File: config.mk
export PLATFORM = asap7
export DESIGN_NAME = mem_stage_ctrl
export DESIGN_NICKNAME = d
export VERILOG_FILES = /design/src/rtl/mem_stage_ctrl.sv
export SDC_FILE = /design/constraint.sdc
export NUM_CORES = 1
export LEC_CHECK = 0
export BUFFER_PORTS_ARGS = -buffer_cell BUFx2_ASAP7_75t_R
export CAP_MARGIN = 20
export CORE_ASPECT_RATIO = 1.1
export CORE_UTILIZATION = 56
export CORNER = WC
export CTS_CLUSTER_DIAMETER = 15
export CTS_CLUSTER_SIZE = 28
export DETAILED_ROUTE_END_ITERATION = 10
export PLACE_DENSITY_LB_ADDON = 0.12
export SYNTH_ARGS = -nofsm -noshare
export SYNTH_HDL_FRONTEND = slang
export SYNTH_SLANG_ARGS = --single-unit
File: constraint.sdc
# times in ps, capacitances in fF
create_clock -name clk_i -period 990 [get_ports clk_i]
set_input_delay 247.5 -clock clk_i [delete_from_list [all_inputs] [get_ports clk_i]]
set_output_delay 247.5 -clock clk_i [all_outputs]
set_load 1 [all_outputs]
File: src/rtl/mem_stage_ctrl.sv
// mem_stage_ctrl: MEM-stage controller for a data memory with variable latency.
// Runs an IDLE -> WAIT -> DONE handshake with the memory, stalls the upstream
// pipeline while an access is in flight, abandons an access after TIMEOUT WAIT
// cycles, and drives the MEM/WB pipeline register.
// Optional feature: define MEM_ALIGN_CHECK_EN to reject misaligned accesses
// (no memory request, one-cycle misalign_o pulse, register write suppressed).
module mem_stage_ctrl #(
  parameter int TIMEOUT = 16
) (
  input  logic        clk_i,
  input  logic        rst_i,
  input  logic [31:0] ALUres_i,
  input  logic [31:0] wrdata_i,
  input  logic        MemRead_i,
  input  logic        MemWrite_i,
  input  logic        RegWrite_i,
  input  logic        MemtoReg_i,
  output logic        stall_o,
  output logic        mem_req_o,
  output logic        mem_we_o,
  output logic [31:0] mem_addr_o,
  output logic [31:0] mem_wdata_o,
  input  logic        mem_ack_i,
  input  logic [31:0] mem_rdata_i,
  output logic [31:0] ALUres_o,
  output logic [31:0] rddata_o,
  output logic        RegWrite_o,
  output logic        MemtoReg_o,
  output logic        err_o,
  output logic        misalign_o
);

  localparam logic [1:0] S_IDLE = 2'd0;
  localparam logic [1:0] S_WAIT = 2'd1;
  localparam logic [1:0] S_DONE = 2'd2;

  localparam logic [7:0] CNT_LAST = 8'(TIMEOUT - 1);

`ifdef MEM_ALIGN_CHECK_EN
  localparam bit ALIGN_CHK = 1'b1;
`else
  localparam bit ALIGN_CHK = 1'b0;
`endif

  logic [1:0]  state_q, state_d;
  logic [7:0]  cnt_q, cnt_d;
  logic [31:0] buf_q, buf_d;
  logic [31:0] addr_q, addr_d;
  logic [31:0] wdata_q, wdata_d;
  logic        we_q, we_d;
  logic        req_q, req_d;
  logic        err_q, err_d;
  logic        mis_q, mis_d;
  logic [31:0] alu_q, alu_d;
  logic [31:0] rd_q, rd_d;
  logic        rw_q, rw_d;
  logic        m2r_q, m2r_d;

  logic access;
  logic misaligned;

  assign access     = MemRead_i | MemWrite_i;
  // With the check compiled out, the low address bits never matter.
  assign misaligned = ALIGN_CHK && (ALUres_i[1:0] != 2'b00);

  // Stall upstream while an access is being launched or is in flight.
  always_comb begin
    stall_o = 1'b0;
    if (!rst_i)
      stall_o = ((state_q == S_IDLE) && access) || (state_q == S_WAIT);
  end

  // Next-state, memory handshake and MEM/WB load selection.
  always_comb begin
    state_d = state_q;
    cnt_d   = cnt_q;
    buf_d   = buf_q;
    addr_d  = addr_q;
    wdata_d = wdata_q;
    we_d    = we_q;
    req_d   = req_q;
    err_d   = err_q;
    mis_d   = 1'b0;
    // Bubble unless a non-stalling cycle overrides it below.
    alu_d   = 32'h0;
    rd_d    = 32'h0;
    rw_d    = 1'b0;
    m2r_d   = 1'b0;
    case (state_q)
      S_IDLE: begin
        if (access) begin
          addr_d  = {ALUres_i[31:2], 2'b00};
          wdata_d = wrdata_i;
          we_d    = MemWrite_i;      // read+write together is treated as a write
          buf_d   = 32'h0;
          cnt_d   = 8'h0;
          mis_d   = misaligned;
          req_d   = !misaligned;
          state_d = misaligned ? S_DONE : S_WAIT;
        end else begin
          alu_d = ALUres_i;
          rw_d  = RegWrite_i;
          m2r_d = MemtoReg_i;
        end
      end
      S_WAIT: begin
        cnt_d = cnt_q + 8'h1;
        if (mem_ack_i) begin
          // Ack beats a coincident timeout and leaves err untouched.
          if (!we_q) buf_d = mem_rdata_i;
          cnt_d   = 8'h0;
          req_d   = 1'b0;
          state_d = S_DONE;
        end else if (cnt_q == CNT_LAST) begin
          buf_d   = 32'hDEAD_BEEF;
          err_d   = 1'b1;
          cnt_d   = 8'h0;
          req_d   = 1'b0;
          state_d = S_DONE;
        end
      end
      S_DONE: begin
        alu_d   = ALUres_i;
        rd_d    = we_q ? 32'h0 : buf_q;
        rw_d    = RegWrite_i & ~mis_q;
        m2r_d   = MemtoReg_i;
        state_d = S_IDLE;
      end
      default: state_d = S_IDLE;
    endcase
  end

  // State and output registers; reset abandons any access in flight.
  always_ff @(posedge clk_i) begin
    if (rst_i) begin
      state_q <= S_IDLE;
      cnt_q   <= 8'h0;
      buf_q   <= 32'h0;
      addr_q  <= 32'h0;
      wdata_q <= 32'h0;
      we_q    <= 1'b0;
      req_q   <= 1'b0;
      err_q   <= 1'b0;
      mis_q   <= 1'b0;
      alu_q   <= 32'h0;
      rd_q    <= 32'h0;
      rw_q    <= 1'b0;
      m2r_q   <= 1'b0;
    end else begin
      state_q <= state_d;
      cnt_q   <= cnt_d;
      buf_q   <= buf_d;
      addr_q  <= addr_d;
      wdata_q <= wdata_d;
      we_q    <= we_d;
      req_q   <= req_d;
      err_q   <= err_d;
      mis_q   <= mis_d;
      alu_q   <= alu_d;
      rd_q    <= rd_d;
      rw_q    <= rw_d;
      m2r_q   <= m2r_d;
    end
  end

  assign mem_req_o   = req_q;
  assign mem_we_o    = we_q;
  assign mem_addr_o  = addr_q;
  assign mem_wdata_o = wdata_q;
  assign ALUres_o    = alu_q;
  assign rddata_o    = rd_q;
  assign RegWrite_o  = rw_q;
  assign MemtoReg_o  = m2r_q;
  assign err_o       = err_q;
  assign misalign_o  = mis_q;

endmodule

Word level (Yosys, flattened, before mapping) --
Index checks and enable logic that the tools add are counted.
Word-level totals: register bits after elaboration 173, input bits 103, output and inout bits 135, word-level logic and storage cells 57
Operators by class: $add $sub $neg 1, equal/unequal tests 6, mux-type cells 24, bitwise gates (word level) 3, reductions and logical operators 11
Operator list (number):
- 32-bit two-way mux | 5
- 32-bit case mux with 2 select lines | 2
- 8-bit two-way mux | 3
- 8-bit case mux with 2 select lines | 1
- 8-bit by 1-bit adder with 8-bit output (second input constant) | 1
- 8-bit by 4-bit == test with 1-bit output (second input constant) | 1
- 1-bit two-way mux | 6
- 2-bit two-way mux | 3
- 1-bit case mux with 2 select lines | 3
- 2-bit AND reduction | 3
- 3-bit AND reduction | 2
- 2-bit case mux with 2 select lines | 1
- 4-bit AND reduction | 1
- 3-bit by 2-bit inequality test with 1-bit output (second input constant) | 1
- 3-bit inequality test (second input constant) | 1
- 3-bit OR reduction | 1
- 2-bit by 1-bit == test with 1-bit output (second input constant) | 1
- 2-bit == test (second input constant) | 1
- 2-bit zero test | 1
- 2-bit inequality test (second input constant) | 1
- 1-bit inverter | 2
- 2-bit nonzero test | 1
- 1-bit logical AND | 1
- 1-bit logical OR | 1
- 1-bit OR | 1

Depth between registers and ports, before layout --
Gate-level depths: netlist (run 1).
depth in word-level cells 4, depth in mapped cells 7, depth with buffers taken out 5

Worst setup path after synthesis (run 1) --
OpenSTA, ideal clock, no wires.
path type input-to-output, start in rst_i, end out stall_o, arrival 423.0 ps, required time 742.5 ps, path slack 319.5 ps, stages 4, path buffers 2, path through BUFx2 > INVx1 > BUFx2 > AND2x2
On the way: cells in the longest elaborated chain, start to end 1
Ends and longest elaborated chain:
- start: declaration | RTL line 11 | input logic rst_i,
- 1-bit two-way mux | RTL line 69 | if (!rst_i)
- end: declaration | RTL line 18 | output logic stall_o,
Every way passes these cells.

Worst setup path in the final report (run 1) --
Same ends and word-level chain as after synthesis.

==> results of run 1 <==
==> state kept, by name, indices dropped and copies added, names as in the netlist <==
register	cells
mem_we_o	1
buf_q	32
state_q	2
ALUres_o	32
rddata_o	32
MemtoReg_o	1
RegWrite_o	1
mem_req_o	1
cnt_q	8
err_o	1
mem_wdata_o	32
mem_addr_o	30
==> worst min-delay path by stage <==
| stage | cells after the start | end | start | slack [ps] |
|---|---|---|---|---|
| finish | 1 | rddata_o[8] | buf_q[8] | 79 |
| CTS | 1 | rddata_o[8] | buf_q[8] | 79 |
| global route | 1 | err_o | err_o | 82 |
| detailed placement | 1 | err_o | err_o | 80 |
| global placement | 1 | err_o | err_o | 79 |
| floorplan | 1 | err_o | err_o | 76 |
==> final cells by class <==
cell class | instances | area [sq um]
fill | 902 | 55.8
sequential | 173 | 50.5
multi-input combinational | 332 | 33.0
timing repair buffer | 242 | 17.7
inverter | 139 | 6.11
clock buffer | 23 | 5.31
tap | 102 | 2.97
clock inverter | 9 | 1.76
tie | 3 | 0.131
==> routing by layer <==
layer | GRT usage [%] | wire (um) | up-vias
M6 | 0 | 0 | 0
M4 | 6.45 | 257 | 141
M1 | - | - | 2644
M7 | 0 | 0 | -
M3 | 19.4 | 876 | 447
M5 | 4.39 | 144 | 0
M2 | 20.3 | 674 | 3294
==> report_power, final <==
group | total [uW] | switching, uW | internal (uW)
logic | 63.9 | 29.8 | 33.2
clock network | 159 | 64.5 | 94.4
registers | 185 | 5.21 | 179
==> stage by stage <==
step           std cells  power [uW]
3_3_place_gp         991         253
2_1_floorplan        763         244
5_1_grt             1023         418
3_5_place_dp         991         254
4_1_cts             1023         409
6_report            1023         408
==> cell usage after synthesis <==
master    number  area, sq um
XOR2x2         1        0.160
NAND2x1        3        0.262
INVx1        139         6.08
OR5x1          1        0.117
NAND3x1        1        0.160
AND3x1        11        0.962
OA211x2       89         10.4
OR3x1          2        0.175
AO32x1         1        0.117
AO21x2         6        0.612
AOI21x1        5        0.583
BUFx2        111         8.09
AO21x1        69         6.04
NOR2x1        66         5.77
DFFHQNx1     173         50.4
OA21x2        26         2.65
BUFx6f         3        0.437
AND2x2        41         3.59
OR4x1          3        0.306
XNOR2x2        3        0.481
NOR3x1         3        0.481
TIELOx1        1       0.0437
AOI211x1       1        0.175
BUFx12f        2        0.525
==> worst max-delay path, stage by stage <==
cell and delay, ps:
BUFx2 72, INVx3 94, AND2x2 60, BUFx2 31
==> kinds of logic after synthesis <==
logic type,share of synthesized area (%)
AOI/OAI and AO/OA,20.8
xor gates and xnor gates,0.650
buffers and inverters,15.3
DFF,51.1
other,0.0443
and+or+nand+nor,12.0
==> metrics.md, run 1 <==
| Metric | Value |
|---|---|
| Status | `complete, no violations` |
| Layout Skew | `7.77 ps` |
| Seq/Total Area, Yosys | `51.1%` |
| Hold Crit Class | `register to register` |
| Crit Path Class | `primary input to primary output` |
| # DRC | `0` |
| Worst path required time | `743 ps` |
| Site row count | `51` |
| Initial core utilization | `56.9%` |
| N_diodes | `0` |
| Final hold slack | `78.6 ps` |
| Fin nets | `1011` |
| Final ANT Viol Nets | `0` |
| Commonest non-fill, non-tap cells in the layout | `BUFx2 (241), DFFHQNx1 (172), INVx1 (138), OA211x2 (89), AO21x1 (69)` |
| Mean Syn Cell Area | `0.130 sq um` |
| Fin crit share | `76.7%` |
| Final hold violations | `0` |
| Slack of the critical path | `230 ps` |
| Max-slew violations | `0` |
| Die X | `14.7 um` |
| Yosys reg bits | `173` |
| Dpl cell area | `110 sq um` |
| CTS buffer count | `17` |
| CTS Root Cell | `BUFx4` |
| Total Routed Length | `1950 um` |
| Fin util | `67.8%` |
| Flop-to-flop setup slack | `315 ps` |
| Hold buffers post-CTS | `0` |
| I/O pins | `238` |
| Final setup fails | `0` |
| DR vias | `6526` |
| Max-cap viol count | `0` |
| Synthesis-to-finish area growth | `19.1%` |
| PD cells | `3470 mW/mm^2` |
| Buffers on Ports | `234` |
| RSZ-0062 raised after global routing | `no` |
| Vias per cell | `6.38` |
| Worst-Margin Slew | `284 ps` |
| Die Y | `15.9 um` |
| Clock transition at path regs | `26 ps` |
| Core Area | `173 sq um` |
| H-tree levels | `4` |
| Max frequency | `1320 MHz` |
| R2r endpoint | `buf_q[5]` |
| Final instance area | `118 sq um` |
| CP Launch Type | `primary input` |
| LEAKAGE | `1.52 uW` |
| Final min period | `760 ps` |
| Number of global-route vias before repair | `6532` |
| 1st-iter DRT viols | `156` |
| Die area | `233 sq um` |
| Dpl ws | `205 ps` |
| RR Startpoint | `state_q[0]` |
| Synthesis warning total | `1` |
| CTS tree | `built` |
| Final global-route overflow total | `0` |
| Gpl congestion | `0.569` |
| Clk buf depth | `2` |
| Clk Latency, worst-skew pair | `123 ps` |
| Worst VDD drop | `0.00134 V` |
| Synthesized instance count | `761` |
| Post-CTS Setup Inserts | `0` |
| Layout cell share with drive strength beyond 1 | `48.0%` |
| Post-cts sizing count | `0` |
| DP HPWL | `1450 um` |
| Reg2Reg Depth | `6` |
| # clock sinks | `173` |
| First drt pass iteration count | `5` |
| Commonest non-fill, non-tap cell in the layout | `BUFx2` |
| CP endpoint | `stall_o` |
| Arrival @ worst endpoint | `512 ps` |
| Synth Cell Area | `98.6 sq um` |
| Netlist cell types | `24` |
| First-pass GRT wire length | `3040 um` |
| Critical path peak fanout | `40` |
| Drt wl/cell | `1.91 um` |
| Setup crit start | `rst_i` |
| Slew HR | `11.3%` |
| Total Routing Usage GR | `10.2%` |
| TNS Setup | `0 ps` |
| Largest net degree at the start of global routing | `67` |
| Type of element capturing the critical path | `primary output` |
Note: power is estimated with default switching activity, not from simulation.
==> run 2: changes to the inputs <==
- CORE_UTILIZATION: 56 -> 52
- clock period: 990 -> 730 ps (I/O delays scaled with it)
==> run 2 against run 1 <==
  * Via count up 0.43%
  * Clock power up 29%
  * Largest cell class unchanged
  * Routed wire length down 1.9%
  * Design area down 0.58%
  * Clock-buffer cell count up 1
  * Setup slack worse by 130 ps
  * Final cell count up 0.49%
  * Flip-flop and latch count unchanged
  * Sequential share of layout area up 0.25 points
  * Register-to-register slack worse by 120 ps
  * Sequential power up 35%
  * Non-clock buffer count up 2
==> metrics.md, run 2 (same netlist as run 1, synthesis figures left out) <==
| Metric | Value |
|---|---|
| M2 GRT Util | `18.5%` |
| Clk Latency, worst-skew pair | `123 ps` |
| Max frequency | `1580 MHz` |
| Max-slew violations | `0` |
| Post-cts sizing count | `0` |
| M2 wire length | `672 um` |
| Crit Path Class | `register to primary output` |
| M3 wire length | `878 um` |
| Commonest non-fill, non-tap cell in the layout | `BUFx2` |
| WL M4 | `218 um` |
| Synthesis-to-finish area growth | `18.4%` |
| Critical path peak fanout | `18` |
| Total Routed Length | `1920 um` |
| DP HPWL | `1400 um` |
| Initial core utilization | `52.8%` |
| Core Area | `187 sq um` |
| CTS buffer count | `17` |
| Hold_sp | `buf_q[22]` |
| Worst VDD drop | `0.00206 V` |
| Hold Crit Class | `register to register` |
| Type of element capturing the critical path | `primary output` |
| Reg2Reg Depth | `6` |
| Layout cell share with drive strength beyond 1 | `48.0%` |
| Flop-to-flop setup slack | `195 ps` |
| Slowest CP cell | `DFFHQNx2` |
| Post-CTS Setup Inserts | `0` |
| Die Y | `16.4 um` |
| Hold Path Sink | `rddata_o[22]` |
| Final setup fails | `0` |
| Fin nets | `1013` |
| Final min period | `634 ps` |
| First-pass GRT wire length | `2970 um` |
| RSZ-0062 raised after global routing | `no` |
| RR Startpoint | `state_q[1]` |
| Status | `complete, no violations` |
| Max-cap viol count | `0` |
| First drt pass iteration count | `3` |
| Fin util | `62.5%` |
| # DRC | `0` |
| Arrival @ worst endpoint | `452 ps` |
| Site row count | `53` |
| Total Routing Usage GR | `9.33%` |
| Die X | `15.1 um` |
| N_diodes | `0` |
| Layout Skew | `7.68 ps` |
| Clock transition at path regs | `24 ps` |
| Drt wl/cell | `1.86 um` |
| R2r endpoint | `buf_q[16]` |
| Hold path depth | `1` |
| Max stage delay on crit path | `142 ps` |
| I/O pins | `238` |
| Die area | `249 sq um` |
| 1st-iter DRT viols | `177` |
| CTS Root Cell | `BUFx4` |
| Hold buffers post-CTS | `0` |
| TNS Setup | `0 ps` |
| M4 GRT Util | `5.06%` |
| Buffers on Ports | `234` |
| Clk buf depth | `2` |
| CTS tree | `built` |
| # clock sinks | `173` |
| Final ANT Viol Nets | `0` |
| Largest net degree at the start of global routing | `91` |
| Commonest non-fill, non-tap cells in the layout | `BUFx2 (243), DFFHQNx1 (172), INVx1 (138), OA211x2 (89), AO21x1 (69)` |
| Final global-route overflow total | `0` |
| Final hold violations | `0` |
| Final hold slack | `76.6 ps` |
| PD cells | `4630 mW/mm^2` |
| DR vias | `6554` |
| Worst-Margin Slew | `273 ps` |
| Fin crit share | `86.9%` |
| Number of global-route vias before repair | `6400` |
| H-tree levels | `4` |
| Worst path required time | `548 ps` |
| Slew HR | `14.7%` |
| M3 usage | `18.3%` |
| Most Crowded Layer GR | `M2` |
| Crit path cell chain | `INVx1 -> AO21x1 -> AND2x2 -> BUFx2` |
| CP Launch Type | `register` |
| Vias per cell | `6.38` |
| LEAKAGE | `1.51 uW` |
| Gpl congestion | `0.569` |
run 2: changes by cell type in the layout (fill, tap and decap cells not counted), sizes merged:
cell / previous run / this run
INV: 144 / 145
BUF: 265 / 268
CKINVDC: 4 / 1
run 2: through the flow:
step | setup slack (ps) | cell area, sq um | total power, uW | std cells
after floorplan | 189 | 98.7 | 331 | 763
after CTS | 90.0 | 117 | 544 | 1028
after detailed placement | 110 | 111 | 344 | 997
after global routing | 75.3 | 117 | 555 | 1028
after global placement | 117 | 111 | 343 | 997
final | 95.7 | 117 | 541 | 1028
run 2: per-layer routing:
layer	part of all wire (%)	vias up
M1	-	2647
M2	35	3314
M3	46	438
M4	11	155
M5	7.6	0
M6	0	0
M7	0	-
run 2: worst max-delay path by stage:
stage,startpoint,end,slack (ps),depth (start not counted)
2_1_floorplan,rst_i,stall_o,189,4
3_3_place_gp,MemWrite_i,buf_q[10],117,7
3_5_place_dp,MemWrite_i,buf_q[5],110,7
4_1_cts,state_q[0],stall_o,90,4
5_1_grt,state_q[0],stall_o,75,4
6_report,state_q[0],stall_o,96,4
run 2: layout make-up:
class / instances / area [sq um]
clock buffer: 24 / 5.15
clock inverter: 7 / 0.962
fill: 1008 / 70.2
inverter: 139 / 6.11
multi-input combinational: 332 / 33.0
sequential: 173 / 50.5
tap: 106 / 3.09
tie: 3 / 0.131
timing repair buffer: 244 / 17.9
run 2: worst max-delay path, delay by kind of cell, from the launching register on:
| kind | cells | cell delay [ps] |
|---|---|---|
| AO/OA/AOI/OAI | 1 | 53 |
| flip-flops | 1 | 142 |
| buffers and inverters | 2 | 98 |
| AND/OR/NAND/NOR | 1 | 35 |
run 2: where the power goes:
part	internal, uW	leakage, uW	total (uW)	switching, uW
logic	44.9	0.926	86.7	40.8
clock network	121	0.120	205	83.4
registers	243	0.463	250	6.30
total	409	1.51	541	131
==> run 3: changes to the inputs <==
--- a/constraint.sdc
+++ b/constraint.sdc
@@ -4,2 +4,2 @@
 set_output_delay 182.5 -clock clk_i [all_outputs]
-set_load 1 [all_outputs]
+set_load 10 [all_outputs]
==> run 3 against run 2 <==
  * Setup slack got worse by 34 ps
  * Total power rose by 7.8%
  * Register-to-register slack got worse by 11 ps
  * Largest power group unchanged
==> metrics.md, run 3 (same netlist as run 1, synthesis figures left out) <==
| Metric | Value |
|---|---|
| Die X | `15.1 um` |
| Critical path peak fanout | `19` |
| Number of global-route vias before repair | `6564` |
| Multi-input gate area | `33.0 sq um` |
| Dpl cell area | `111 sq um` |
| Post-cts sizing count | `0` |
| Worst path required time | `548 ps` |
| Site row count | `53` |
| Initial core utilization | `52.8%` |
| CP Launch Type | `register` |
| R2r endpoint | `buf_q[26]` |
| Final hold violations | `0` |
| Commonest non-fill, non-tap cell in the layout | `BUFx2` |
| Type of element capturing the critical path | `primary output` |
| Sequential Area | `50.5 sq um` |
| Fin crit share | `91.5%` |
| Post-CTS Setup Inserts | `0` |
| DR vias | `6578` |
| Die Y | `16.4 um` |
| Clk buf depth | `2` |
| Fin nets | `1012` |
| First drt pass iteration count | `4` |
| # DRC | `0` |
| Max-slew violations | `0` |
| Crit Path Class | `register to primary output` |
| Setup crit start | `state_q[1]` |
| Vias per cell | `6.40` |
| Worst-Margin Slew | `264 ps` |
| First-pass GRT wire length | `3030 um` |
| Final instance area | `117 sq um` |
| CP endpoint | `stall_o` |
| Largest net degree at the start of global routing | `91` |
| Final min period | `668 ps` |
| DP HPWL | `1400 um` |
| M3 wire length | `901 um` |
| Final setup fails | `0` |
| Drt wl/cell | `1.90 um` |
| Hold buffers post-CTS | `0` |
| M2 wire length | `678 um` |
| Final ANT Viol Nets | `0` |
| Arrival @ worst endpoint | `485 ps` |
| Total Routing Usage GR | `9.52%` |
| Die area | `249 sq um` |
| # clock sinks | `173` |
| Layout Skew | `8.27 ps` |
| Gpl congestion | `0.574` |
| Synthesis-to-finish area growth | `18.9%` |
| Hold_sp | `buf_q[15]` |
| Slew HR | `17.6%` |
| Status | `complete, no violations` |
| N_diodes | `0` |
| Placed cells | `996` |
| Commonest non-fill, non-tap cells in the layout | `BUFx2 (238), DFFHQNx1 (172), INVx1 (138), OA211x2 (89), AO21x1 (69)` |
| RR Startpoint | `state_q[1]` |
| FILL cells | `938` |
| H-tree levels | `4` |
| RSZ-0062 raised after global routing | `no` |
| Core Area | `187 sq um` |
| Layout cell share with drive strength beyond 1 | `48.0%` |
| I/O pins | `238` |
| Reg2Reg Depth | `6` |
| Total Power | `584 uW` |
| PD cells | `4980 mW/mm^2` |
| WL M4 | `223 um` |
| Clock transition at path regs | `26 ps` |
| Buffers on Ports | `234` |
| Max-cap viol count | `0` |
| Fin util | `62.7%` |
| Flop-to-flop setup slack | `184 ps` |
| Max frequency | `1500 MHz` |
| CTS buffer count | `17` |
| 1st-iter DRT viols | `125` |
| Worst VDD drop | `0.00159 V` |
| CTS Root Cell | `BUFx4` |
| Final Non-Filler Cells | `1028` |
| CTS tree | `built` |
| LEAKAGE | `1.51 uW` |
| Total Routed Length | `1950 um` |
| Hold Crit Class | `register to register` |
| Final global-route overflow total | `0` |
| TNS Setup | `0 ps` |
| Clk Latency, worst-skew pair | `123 ps` |
## run 3: cell count changes in the layout (fill, tap and decap cells not counted), moves of 2 or more
cell	before	now
INVx6	4	2
BUFx3	1	4
BUFx2	243	238
CKINVDCx5p33	0	2
## run 3: metrics by stage
| stage | hold WS (ps) | setup WS, ps |
|---|---|---|
| 6_report | 78.0 | 62.0 |
| 5_1_grt | 76.8 | 43.2 |
| 4_1_cts | 78.5 | 59.1 |
| 3_5_place_dp | 79.1 | 105 |
| 3_3_place_gp | 79.4 | 112 |
| 2_1_floorplan | 76.3 | 158 |
## run 3: cell type report
type                            instances  share of cell area [%]
Clock inverter                          9                    1.53
Timing Repair Buffer                  243                    15.2
Tap cell                              106                    2.63
Tie cell                                3                   0.112
Multi-Input combinational cell        332                    28.1
Clock buffer                           23                    4.13
Sequential cell                       173                    43.0
Inverter                              139                    5.21
## run 3: power breakdown
| part | switching [uW] | internal (uW) | leakage, uW | total (uW) |
|---|---|---|---|---|
| registers | 5.66 | 243 | 0.463 | 249 |
| clock network | 87.2 | 116 | 0.118 | 203 |
| logic | 85.2 | 45.5 | 0.928 | 132 |
| total | 178 | 404 | 1.51 | 584 |
## run 3: worst min-delay path by stage
stage / end / cells past startpoint
2_1_floorplan: err_o / 1
3_5_place_dp: err_o / 1
5_1_grt: ALUres_o[1] / 2
6_report: rddata_o[15] / 1
3_3_place_gp: err_o / 1
4_1_cts: rddata_o[15] / 1
## run 3: critical path, stage by stage, from the launching register on
cell and delay (ps):
DFFHQNx1 114, OA21x2 97, AO21x1 53, AND2x2 34, BUFx2 56
## run 3: layer usage
layer / vias up / track usage (%) / share of wire, %
M3: 437 / 18.9 / 46
M5: 0 / 4.53 / 7.6
M7: - / 0 / 0
M2: 3346 / 18.8 / 35
M6: 0 / 0 / 0
M4: 149 / 4.63 / 11
M1: 2646 / - / -
